==> src/rtl/cpu_pkg.sv <==
// Shared definitions for the Mux10 bus control sequencer.
// Latency: n/a (constants, types and one pure helper function).
// Backpressure: n/a.
//
// Holds the opcode values, the sequencer state encoding, the one-hot Mux10
// select constants and the instruction field positions.
package cpu_pkg;

  // Opcodes (instr[15:12]); 4..15 are undefined
  localparam logic [3:0] OP_MV  = 4'd0;
  localparam logic [3:0] OP_MVI = 4'd1;
  localparam logic [3:0] OP_ADD = 4'd2;
  localparam logic [3:0] OP_SUB = 4'd3;

  // Instruction field positions
  localparam int OP_MSB = 15;
  localparam int OP_LSB = 12;
  localparam int RX_MSB = 11;
  localparam int RX_LSB = 9;
  localparam int RY_MSB = 8;
  localparam int RY_LSB = 6;

  typedef enum logic [1:0] {
    S_IDLE = 2'd0,
    S_T1   = 2'd1,
    S_T2   = 2'd2,
    S_T3   = 2'd3
  } state_t;

  // Mux10 select bits: R1..R7 sit on bits 0..6, R0 is on bit 8
  localparam logic [9:0] SEL_R1  = 10'h001;
  localparam logic [9:0] SEL_R2  = 10'h002;
  localparam logic [9:0] SEL_R3  = 10'h004;
  localparam logic [9:0] SEL_R4  = 10'h008;
  localparam logic [9:0] SEL_R5  = 10'h010;
  localparam logic [9:0] SEL_R6  = 10'h020;
  localparam logic [9:0] SEL_R7  = 10'h040;
  localparam logic [9:0] SEL_G   = 10'h080;
  localparam logic [9:0] SEL_R0  = 10'h100;
  localparam logic [9:0] SEL_IMM = 10'h200;

  // Remap a one-hot register vector (bit k = Rk) onto the Mux10 select layout
  function automatic logic [9:0] reg_to_sel(input logic [7:0] reg_oh);
    logic [9:0] sel;
    sel = '0;
    if (reg_oh[0]) sel = sel | SEL_R0;
    if (reg_oh[1]) sel = sel | SEL_R1;
    if (reg_oh[2]) sel = sel | SEL_R2;
    if (reg_oh[3]) sel = sel | SEL_R3;
    if (reg_oh[4]) sel = sel | SEL_R4;
    if (reg_oh[5]) sel = sel | SEL_R5;
    if (reg_oh[6]) sel = sel | SEL_R6;
    if (reg_oh[7]) sel = sel | SEL_R7;
    return sel;
  endfunction

endpackage

==> src/rtl/bus_ctrl_fsm_dec.sv <==
// 3-bit index to 8-bit one-hot decoder with enable.
// Latency: combinational.
// Backpressure: none.
//
// Ports: idx (register index), en (decode enable), oh (one-hot result, zero when en=0).
module dec3to8_onehot (
  input  logic [2:0] idx,
  input  logic       en,
  output logic [7:0] oh
);

  always_comb begin
    oh = '0;
    if (en) oh[idx] = 1'b1;
  end

endmodule

==> src/rtl/bus_ctrl_fsm.sv <==
// Multi-cycle MV/MVI/ADD/SUB sequencer driving Mux10 select and register/A/G loads.
// Latency: done 1 cycle after accept for MV/MVI/illegal, 3 cycles for ADD/SUB.
// Backpressure: instr_ready only in IDLE; one instruction per (steps+1) cycles.
//
// Ports: clk, rst_n (sync active-low); instr/instr_valid/instr_ready handshake;
// bus_sel (Mux10 one-hot), r_in, a_in, g_in, alu_sub load/ALU controls;
// done/illegal completion pulses; retired_cnt wrapping count of done pulses.
//
// All outputs are registered: the next state and next latched instruction are
// decoded combinationally and the result is captured on the same edge that
// moves the state, so each output is a pure function of (state, latched instr).
module bus_ctrl_fsm
  import cpu_pkg::*;
#(
  parameter int INSTR_W = 16,
  parameter int NUM_REG = 8,
  parameter int CNT_W   = 16
) (
  input  logic               clk,
  input  logic               rst_n,
  input  logic [INSTR_W-1:0] instr,
  input  logic               instr_valid,
  output logic               instr_ready,
  output logic [9:0]         bus_sel,
  output logic [NUM_REG-1:0] r_in,
  output logic               a_in,
  output logic               g_in,
  output logic               alu_sub,
  output logic               done,
  output logic               illegal,
  output logic [CNT_W-1:0]   retired_cnt
);

  state_t             state, nxt_state;
  logic [INSTR_W-1:0] ir, nxt_ir;

  logic [3:0] nxt_op;
  logic [2:0] nxt_rx, nxt_ry;
  logic       nxt_is_mv, nxt_is_mvi, nxt_is_alu;

  logic       wr_en, bus_reg_en;
  logic [2:0] bus_reg_idx;
  logic [7:0] wr_oh, bus_reg_oh;

  logic [9:0]         nxt_bus_sel;
  logic               nxt_a_in, nxt_g_in, nxt_alu_sub, nxt_done, nxt_illegal;

  // Low instruction bits carry no meaning for this sequencer
  logic unused_instr_bits;
  assign unused_instr_bits = ^instr[RY_LSB-1:0];

  always_comb begin
    nxt_state = state;
    nxt_ir    = ir;
    unique case (state)
      S_IDLE: if (instr_valid) begin
        nxt_ir    = instr;
        nxt_state = S_T1;
      end
      S_T1: nxt_state = (ir[OP_MSB:OP_LSB] == OP_ADD || ir[OP_MSB:OP_LSB] == OP_SUB)
                        ? S_T2 : S_IDLE;
      S_T2: nxt_state = S_T3;
      S_T3: nxt_state = S_IDLE;
      default: nxt_state = S_IDLE;
    endcase
  end

  assign nxt_op     = nxt_ir[OP_MSB:OP_LSB];
  assign nxt_rx     = nxt_ir[RX_MSB:RX_LSB];
  assign nxt_ry     = nxt_ir[RY_MSB:RY_LSB];
  assign nxt_is_mv  = (nxt_op == OP_MV);
  assign nxt_is_mvi = (nxt_op == OP_MVI);
  assign nxt_is_alu = (nxt_op == OP_ADD) || (nxt_op == OP_SUB);

  // rx is written in the single step of MV/MVI and in the last step of ADD/SUB
  assign wr_en = ((nxt_state == S_T1) && (nxt_is_mv || nxt_is_mvi)) || (nxt_state == S_T3);

  // A register drives the bus: ry for MV, rx then ry for ADD/SUB
  assign bus_reg_en  = ((nxt_state == S_T1) && (nxt_is_mv || nxt_is_alu)) || (nxt_state == S_T2);
  assign bus_reg_idx = ((nxt_state == S_T1) && nxt_is_alu) ? nxt_rx : nxt_ry;

  dec3to8_onehot u_dec_wr (
    .idx (nxt_rx),
    .en  (wr_en),
    .oh  (wr_oh)
  );

  dec3to8_onehot u_dec_bus (
    .idx (bus_reg_idx),
    .en  (bus_reg_en),
    .oh  (bus_reg_oh)
  );

  always_comb begin
    nxt_bus_sel = reg_to_sel(bus_reg_oh);
    if ((nxt_state == S_T1) && nxt_is_mvi) nxt_bus_sel = nxt_bus_sel | SEL_IMM;
    if (nxt_state == S_T3)                 nxt_bus_sel = nxt_bus_sel | SEL_G;
  end

  assign nxt_a_in    = (nxt_state == S_T1) && nxt_is_alu;
  assign nxt_g_in    = (nxt_state == S_T2);
  assign nxt_alu_sub = (nxt_state == S_T2) && nxt_op[0];
  assign nxt_done    = ((nxt_state == S_T1) && !nxt_is_alu) || (nxt_state == S_T3);
  assign nxt_illegal = (nxt_state == S_T1) && !(nxt_is_mv || nxt_is_mvi || nxt_is_alu);

  always_ff @(posedge clk) begin
    if (!rst_n) begin
      state       <= S_IDLE;
      ir          <= '0;
      instr_ready <= 1'b1;
      bus_sel     <= '0;
      r_in        <= '0;
      a_in        <= 1'b0;
      g_in        <= 1'b0;
      alu_sub     <= 1'b0;
      done        <= 1'b0;
      illegal     <= 1'b0;
      retired_cnt <= '0;
    end else begin
      state       <= nxt_state;
      ir          <= nxt_ir;
      instr_ready <= (nxt_state == S_IDLE);
      bus_sel     <= nxt_bus_sel;
      r_in        <= wr_oh;
      a_in        <= nxt_a_in;
      g_in        <= nxt_g_in;
      alu_sub     <= nxt_alu_sub;
      done        <= nxt_done;
      illegal     <= nxt_illegal;
      // done is the registered pulse of the cycle now ending
      if (done) retired_cnt <= retired_cnt + {{(CNT_W-1){1'b0}}, 1'b1};
    end
  end

endmodule

==> config.mk <==
export PLATFORM = asap7
export DESIGN_NAME = bus_ctrl_fsm
export DESIGN_NICKNAME = d
export VERILOG_FILES = /design/src/rtl/cpu_pkg.sv /design/src/rtl/bus_ctrl_fsm_dec.sv /design/src/rtl/bus_ctrl_fsm.sv
export SDC_FILE = /design/constraint.sdc
export NUM_CORES = 1
export LEC_CHECK = 0
export ABC_AREA = 1
export BUFFER_PORTS_ARGS = -buffer_cell BUFx2_ASAP7_75t_R
export CORE_MARGIN = 2.5
export CORE_UTILIZATION = 30
export CORNER = TC
export CTS_CLUSTER_DIAMETER = 50
export DETAILED_ROUTE_END_ITERATION = 10
export PLACE_DENSITY_LB_ADDON = 0.05
export SETUP_SLACK_MARGIN = 5.0
export SLEW_MARGIN = 20
export SYNTH_ARGS = -nofsm -noshare
export SYNTH_HDL_FRONTEND = slang
export SYNTH_SLANG_ARGS = --single-unit
==> constraint.sdc <==
# times in ps, capacitances in fF
create_clock -name clk -period 376 [get_ports clk]
set_clock_uncertainty 20 [all_clocks]
set_input_delay 37.6 -clock clk [delete_from_list [all_inputs] [get_ports clk]]
set_output_delay 37.6 -clock clk [all_outputs]
set_load 10 [all_outputs]
==> results.cfg, run 1 <==
[power_and_ir_drop]
p_total_mw = 0.338
power_leakage_nw = 37.0
vdd_drop_max_uv = 2340
p_per_area_mw_per_mm2 = 7740

[detailed_routing]
vias_per_cell = 5.30
vias = 2321
drt_iter0_markers = 72
detail_route.first_pass.iterations = 3
ant_nets = 0
wl_per_cell_um = 1.63
drc = 0
finalWirelength_um = 714

[timing]
rsz0062_at_grt = false
max_freq_mhz = 3050
maxSlewViolCount = 0
worst-slew-pin-transition_ps = 109
fin_crit_ps = 328
maxSlewHeadroom_pct = 65.8
setup_tns_ps = 0
finalHoldWorstSlack_ps = 2.59
post-route-period-util_pct = 87.1
setup-violations-final = 0
hold_viol = 0

[status]
status = completed

[cts]
cts_root_buf = BUFx4
htree_levels = 2
cts_buffers = 5
cts_buffer_depth = 2
cts.clk_slew.worst_paths_ps = 28
worstSkewPairLatency_ps = 60
clock-sinks = 52
post-cts-setup-buffers = 0
cts_resized = 0
cts_tree = done

[worst_hold_path]
holdCritPathClass = input port to register
hold_end = ir[15]$_SDFF_PN0_
hold_start = instr[15]
hold_path_depth = 5

[final_layout]
nets = 376
n_fill_cell = 648
drive_above_1_share_pct = 28.8
area_delta_synth_final_pct = 19.0
diodes = 0

[floorplanning]
die_h_um = 16.1
ios = 59
die_area_um2 = 258
start_util_pct = 30.9
die_w_um = 16.1
coreArea_um2 = 118
num_rows = 40

[yosys]
syn-num-nets = 316
syn_inst = 297
yosys.area_share.xor_xnor_pct = 0
synth_cell_types = 25
yosysTopAreaCellShare_pct = 41.4
avgSynthCellArea_um2 = 0.123
synth_compound_area_share_pct = 15.5
synth_ff_type = DFFHQNx1
syn_area_um2 = 36.6
synth_top_cells_by_count = INVx1, DFFHQNx1, NAND2x1, NOR2x1, OAI21x1
synth_comb_area_leader = simple AND/OR/NAND/NOR gates
synthAdderAreaFrac_pct = 0
ys_seq_area_share_pct = 41.4
synthTopCellsByArea = DFFHQNx1, NAND2x1, NOR2x1, INVx1, OAI21x1
yosys_warnings = 1
yosys.area_share.simple_pct = 32.4
async_flop_share_pct = 0
synth-seq-cells = 52
yosysTopAreaCell = DFFHQNx1
yosysMostFrequentCell = INVx1

[worst_setup_path]
cp.arrival_ps = 363
r2r-end = bus_sel[4]$_SDFF_PN0_
regToRegSetupSlack_ps = 48
reg2reg_depth = 8
worstSetupPathType = register to register
critPathMaxFanout = 12
startpoint_type = register
end_kind = register
cp.required_ps = 411
r2r-start = state[1]$_SDFF_PN0_

[flow_run]
drv_cap = 0

[placement]
post-dp-hpwl_um = 593
place_congestion = 0.492
port-buffer-count = 52

[global_routing]
first_global_vias = 2326
grt_pass1_wl_um = 1160
grt_max_degree = 20
grt_overflow = 0
grt_usage_pct = 3.48
==> through the flow <==
| stage | utilization (%) | instance area (um^2) | setup WS (ps) | instances |
|---|---|---|---|---|
| 2_1_floorplan | - | 36.6 | 64.9 | 297 |
| 3_3_place_gp | 35.5 | 42.0 | 53.0 | 424 |
| 3_5_place_dp | 35.5 | 42.0 | 50.6 | 424 |
| 4_1_cts | 36.8 | 43.6 | 45.8 | 438 |
| 5_1_grt | 36.8 | 43.6 | 31.9 | 438 |
| 6_report | 36.8 | 43.6 | 48.5 | 438 |
==> worst max-delay path, cell delays in order (launching register included) <==
cell	delay [ps]
DFFHQNx1	79
AND3x1	53
BUFx3	43
NAND2x1	19
AND2x2	34
NAND3x1	20
NAND2x1	17
NAND2x1	22
NOR2x1	13
==> area by class of cell <==
| class | instances | area, um^2 | share of cell area [%] |
|---|---|---|---|
| multi-input combinational | 173 | 17.5 | 40.2 |
| sequential | 52 | 15.2 | 34.8 |
| timing repair buffer | 62 | 4.58 | 10.5 |
| inverter | 63 | 2.84 | 6.52 |
| tap | 80 | 2.33 | 5.35 |
| clock buffer | 8 | 1.14 | 2.61 |
==> cells in the final DEF, fill, tap and decap left out, types with 2 or more instances in the layout <==
master / synthesis / routed
BUFx3: 2 / 4
DFFHQNx1: 52 / 52
AND2x4: 2 / 2
NOR2x1: 34 / 34
BUFx2: 3 / 59
NOR2x2: 2 / 2
OAI21x1: 21 / 21
INVx2: 3 / 3
AND3x1: 11 / 11
INVx1: 59 / 59
OR3x1: 10 / 10
BUFx4: 0 / 5
NAND2x2: 5 / 5
AOI21x1: 17 / 17
AO21x1: 7 / 7
NAND2x1: 34 / 34
NAND3x1: 6 / 6
OA21x2: 5 / 5
AND2x2: 13 / 13
OR4x1: 3 / 3
==> metal layers <==
layer / vias to the layer above / GRT usage (%) / routed length (um)
M4: 38 / 1.79 / 54
M3: 78 / 6.22 / 303
M1: 1025 / - / -
M2: 1180 / 7.76 / 323
M6: 0 / 0 / 0
M7: - / 0 / 0
M5: 0 / 1.27 / 32
==> report_power, final <==
group          internal (mW)  total (mW)  switching (mW)
registers              0.168       0.171         0.00301
logic                 0.0185      0.0565          0.0380
clock network         0.0581       0.110          0.0523
==> flip-flops by register name, summed over array words and instances (netlist names) <==
name         flops
retired_cnt     16
bus_sel         10
ir              10
r_in             8
state            2
a_in             1
alu_sub          1
done             1
g_in             1
illegal          1
instr_ready      1
==> cell families after synthesis <==
group / Yosys count
AOI/OAI and AO/OA: 51
buffers and inverters: 72
DFF: 52
and+or+nand+nor: 122
==> how the worst max path moves through the flow <==
stage / to / cells after the start / startpoint
final: bus_sel[4]$_SDFF_PN0_ / 8 / state[1]$_SDFF_PN0_
after global routing: bus_sel[3]$_SDFF_PN0_ / 8 / state[1]$_SDFF_PN0_
after CTS: bus_sel[4]$_SDFF_PN0_ / 8 / state[1]$_SDFF_PN0_
after detailed placement: bus_sel[4]$_SDFF_PN0_ / 8 / state[1]$_SDFF_PN0_
after global placement: bus_sel[5]$_SDFF_PN0_ / 7 / state[1]$_SDFF_PN0_
after floorplan: retired_cnt[11]$_SDFFE_PN0P_ / 9 / retired_cnt[0]$_SDFFE_PN0P_
==> timing repair <==
| action | in CTS | in global routing |
|---|---|---|
| endpoints found under the setup margin | 0 | 0 |
| endpoints found under the hold margin | 9 | 0 |
| hold buffers | 6 | 0 |
Power figures use the tool's default switching activity.
==> run 2: changes to the inputs <==
BUFFER_PORTS_ARGS = not set   (was -buffer_cell BUFx2_ASAP7_75t_R)
DONT_BUFFER_PORTS = 1   (was not set)
clock period = 290 ps   (was 376 ps; I/O delays follow)
==> results.cfg, run 2 (synthesis gave the netlist of run 1 again) <==
[floorplanning]
start_util_pct = 30.9
die_area_um2 = 258
die_w_um = 16.1
die_h_um = 16.1
num_rows = 40
ios = 59
coreArea_um2 = 118

[power_and_ir_drop]
vdd_drop_max_uv = 2710
power_leakage_nw = 37.0
p_per_area_mw_per_mm2 = 9520

[worst_setup_path]
end_kind = register
path_depth = 10
cpPeakStageDelay_ps = 60
cp_top_family = simple AND/OR/NAND/NOR gates
worst-path-buf-inv = 3
cp.arrival_ps = 313
critPathSlowestCell = DFFHQNx1
reg2reg_depth = 10
worstSetupPathType = register to register
critPathMaxFanout = 6
startpoint_type = register
crit_chain = BUFx6f, AND2x4, NOR2x2, INVx2, NAND2x2, NOR2x2, BUFx6f, AOI21x1, OAI21x1, NOR2x1
cp.required_ps = 317

[placement]
port-buffer-count = 0
post-dp-hpwl_um = 586
dp.cells = 394
place_congestion = 0.495
post_dp_cell_area_um2 = 40.4

[final_layout]
fin_area_um2 = 43.4
final_common_cell = INVx1
seq_area_um2 = 15.2
area_delta_synth_final_pct = 18.4
n_fill_cell = 654
fin_util_pct = 36.6
top_regs = retired_cnt: 16 flops, bus_sel: 10 flops, ir: 10 flops
largest-register = retired_cnt
instances_no_fill = 429
largest_register_ffs = 16
nets = 368
diodes = 0
multi_input_area_um2 = 17.6
layout_common_cells = INVx1, DFFHQNx1, NAND2x1, NOR2x1, BUFx2
drive_above_1_share_pct = 28.1

[timing]
worst-slew-pin-transition_ps = 120
setup-violations-final = 0
max_freq_mhz = 3490
setup_tns_ps = 0
rsz0062_at_grt = true
maxSlewHeadroom_pct = 62.4
maxSlewViolCount = 0
hold_viol = 0
finalHoldWorstSlack_ps = 1.62
fin_crit_ps = 286
post-route-period-util_pct = 98.7

[detailed_routing]
finalWirelength_um = 729
vias_per_cell = 5.32
drc = 0
vias = 2283
drt_iter0_markers = 43
ant_nets = 0
wl_per_cell_um = 1.70
detail_route.first_pass.iterations = 3

[global_routing]
grt_max_degree = 27
grt_usage_pct = 3.51
first_global_vias = 2400
grt_pass1_wl_um = 1170
grt_overflow = 0

[cts]
htree_levels = 2
cts_tree = done
cts_buffers = 5
cts_root_buf = BUFx4
clock-sinks = 52
cts.clk_slew.worst_paths_ps = 30
cts_buffer_depth = 2
worstSkewPairLatency_ps = 60

[worst_hold_path]
holdCritPathClass = input port to register
hold_path_depth = 4

[status]
status = completed

[flow_run]
drv_cap = 0
-- run 2: cell count changes in the layout (fill, tap and decap cells not counted), sizes merged --
cell	delta
BUF	-9
-- run 2: per-stage QoR --
| stage | power [mW] | setup slack, ps |
|---|---|---|
| after global placement | 0.302 | 4.06 |
| after global routing | 0.427 | -7.32 |
| final | 0.413 | 3.83 |
| after floorplan | 0.295 | 5.84 |
| after CTS | 0.418 | 1.71 |
| after detailed placement | 0.302 | 3.18 |
-- run 2: path summary, 6_finish.rpt --
kind         slack [ps]                          from                      endpoint
max                   4           state[0]$_SDFF_PN0_         bus_sel[3]$_SDFF_PN0_
min                   2                     instr[13]            r_in[1]$_SDFF_PN0_
max reg2reg           4           state[0]$_SDFF_PN0_         bus_sel[3]$_SDFF_PN0_
min reg2reg          37  retired_cnt[11]$_SDFFE_PN0P_  retired_cnt[11]$_SDFFE_PN0P_
-- run 2: cell type report --
| cell class | instances | share of cell area, % |
|---|---|---|
| repair buffers | 54 | 10.7 |
| well taps | 80 | 5.38 |
| multi-input cells | 173 | 40.6 |
| flip-flops and latches | 52 | 35.0 |
| inverters | 63 | 6.62 |
| clock buffers | 7 | 1.71 |
-- run 2: metal layers --
metal	track usage, %	vias to the layer above	wire, um
M1	-	1008	-
M3	6.73	71	330
M4	1.70	36	51
M6	0	0	0
M5	1.19	0	28
M7	0	-	0
M2	7.50	1168	318
-- run 2: tightest hold or removal path, delay by kind of cell --
family	cells	cell delay, ps
buf+inv	2	39
compound gates	1	10
simple gates	1	19
-- run 2: timing repair --
action / CTS / global route
gates resized for setup: 1 / 1
hold endpoints to repair: 51 / 0
pin swaps: 10 / 6
endpoints found under the setup margin: 8 / 11
hold buffers: 25 / 0
setup buffers: 2 / 1
-- run 2: power by group --
group / internal, mW / switching [mW] / leakage [nW]
Sequential: 0.217 / 0.00365 / 11.5
Clock: 0.0441 / 0.0647 / 0.870
Combinational: 0.0319 / 0.0513 / 24.6
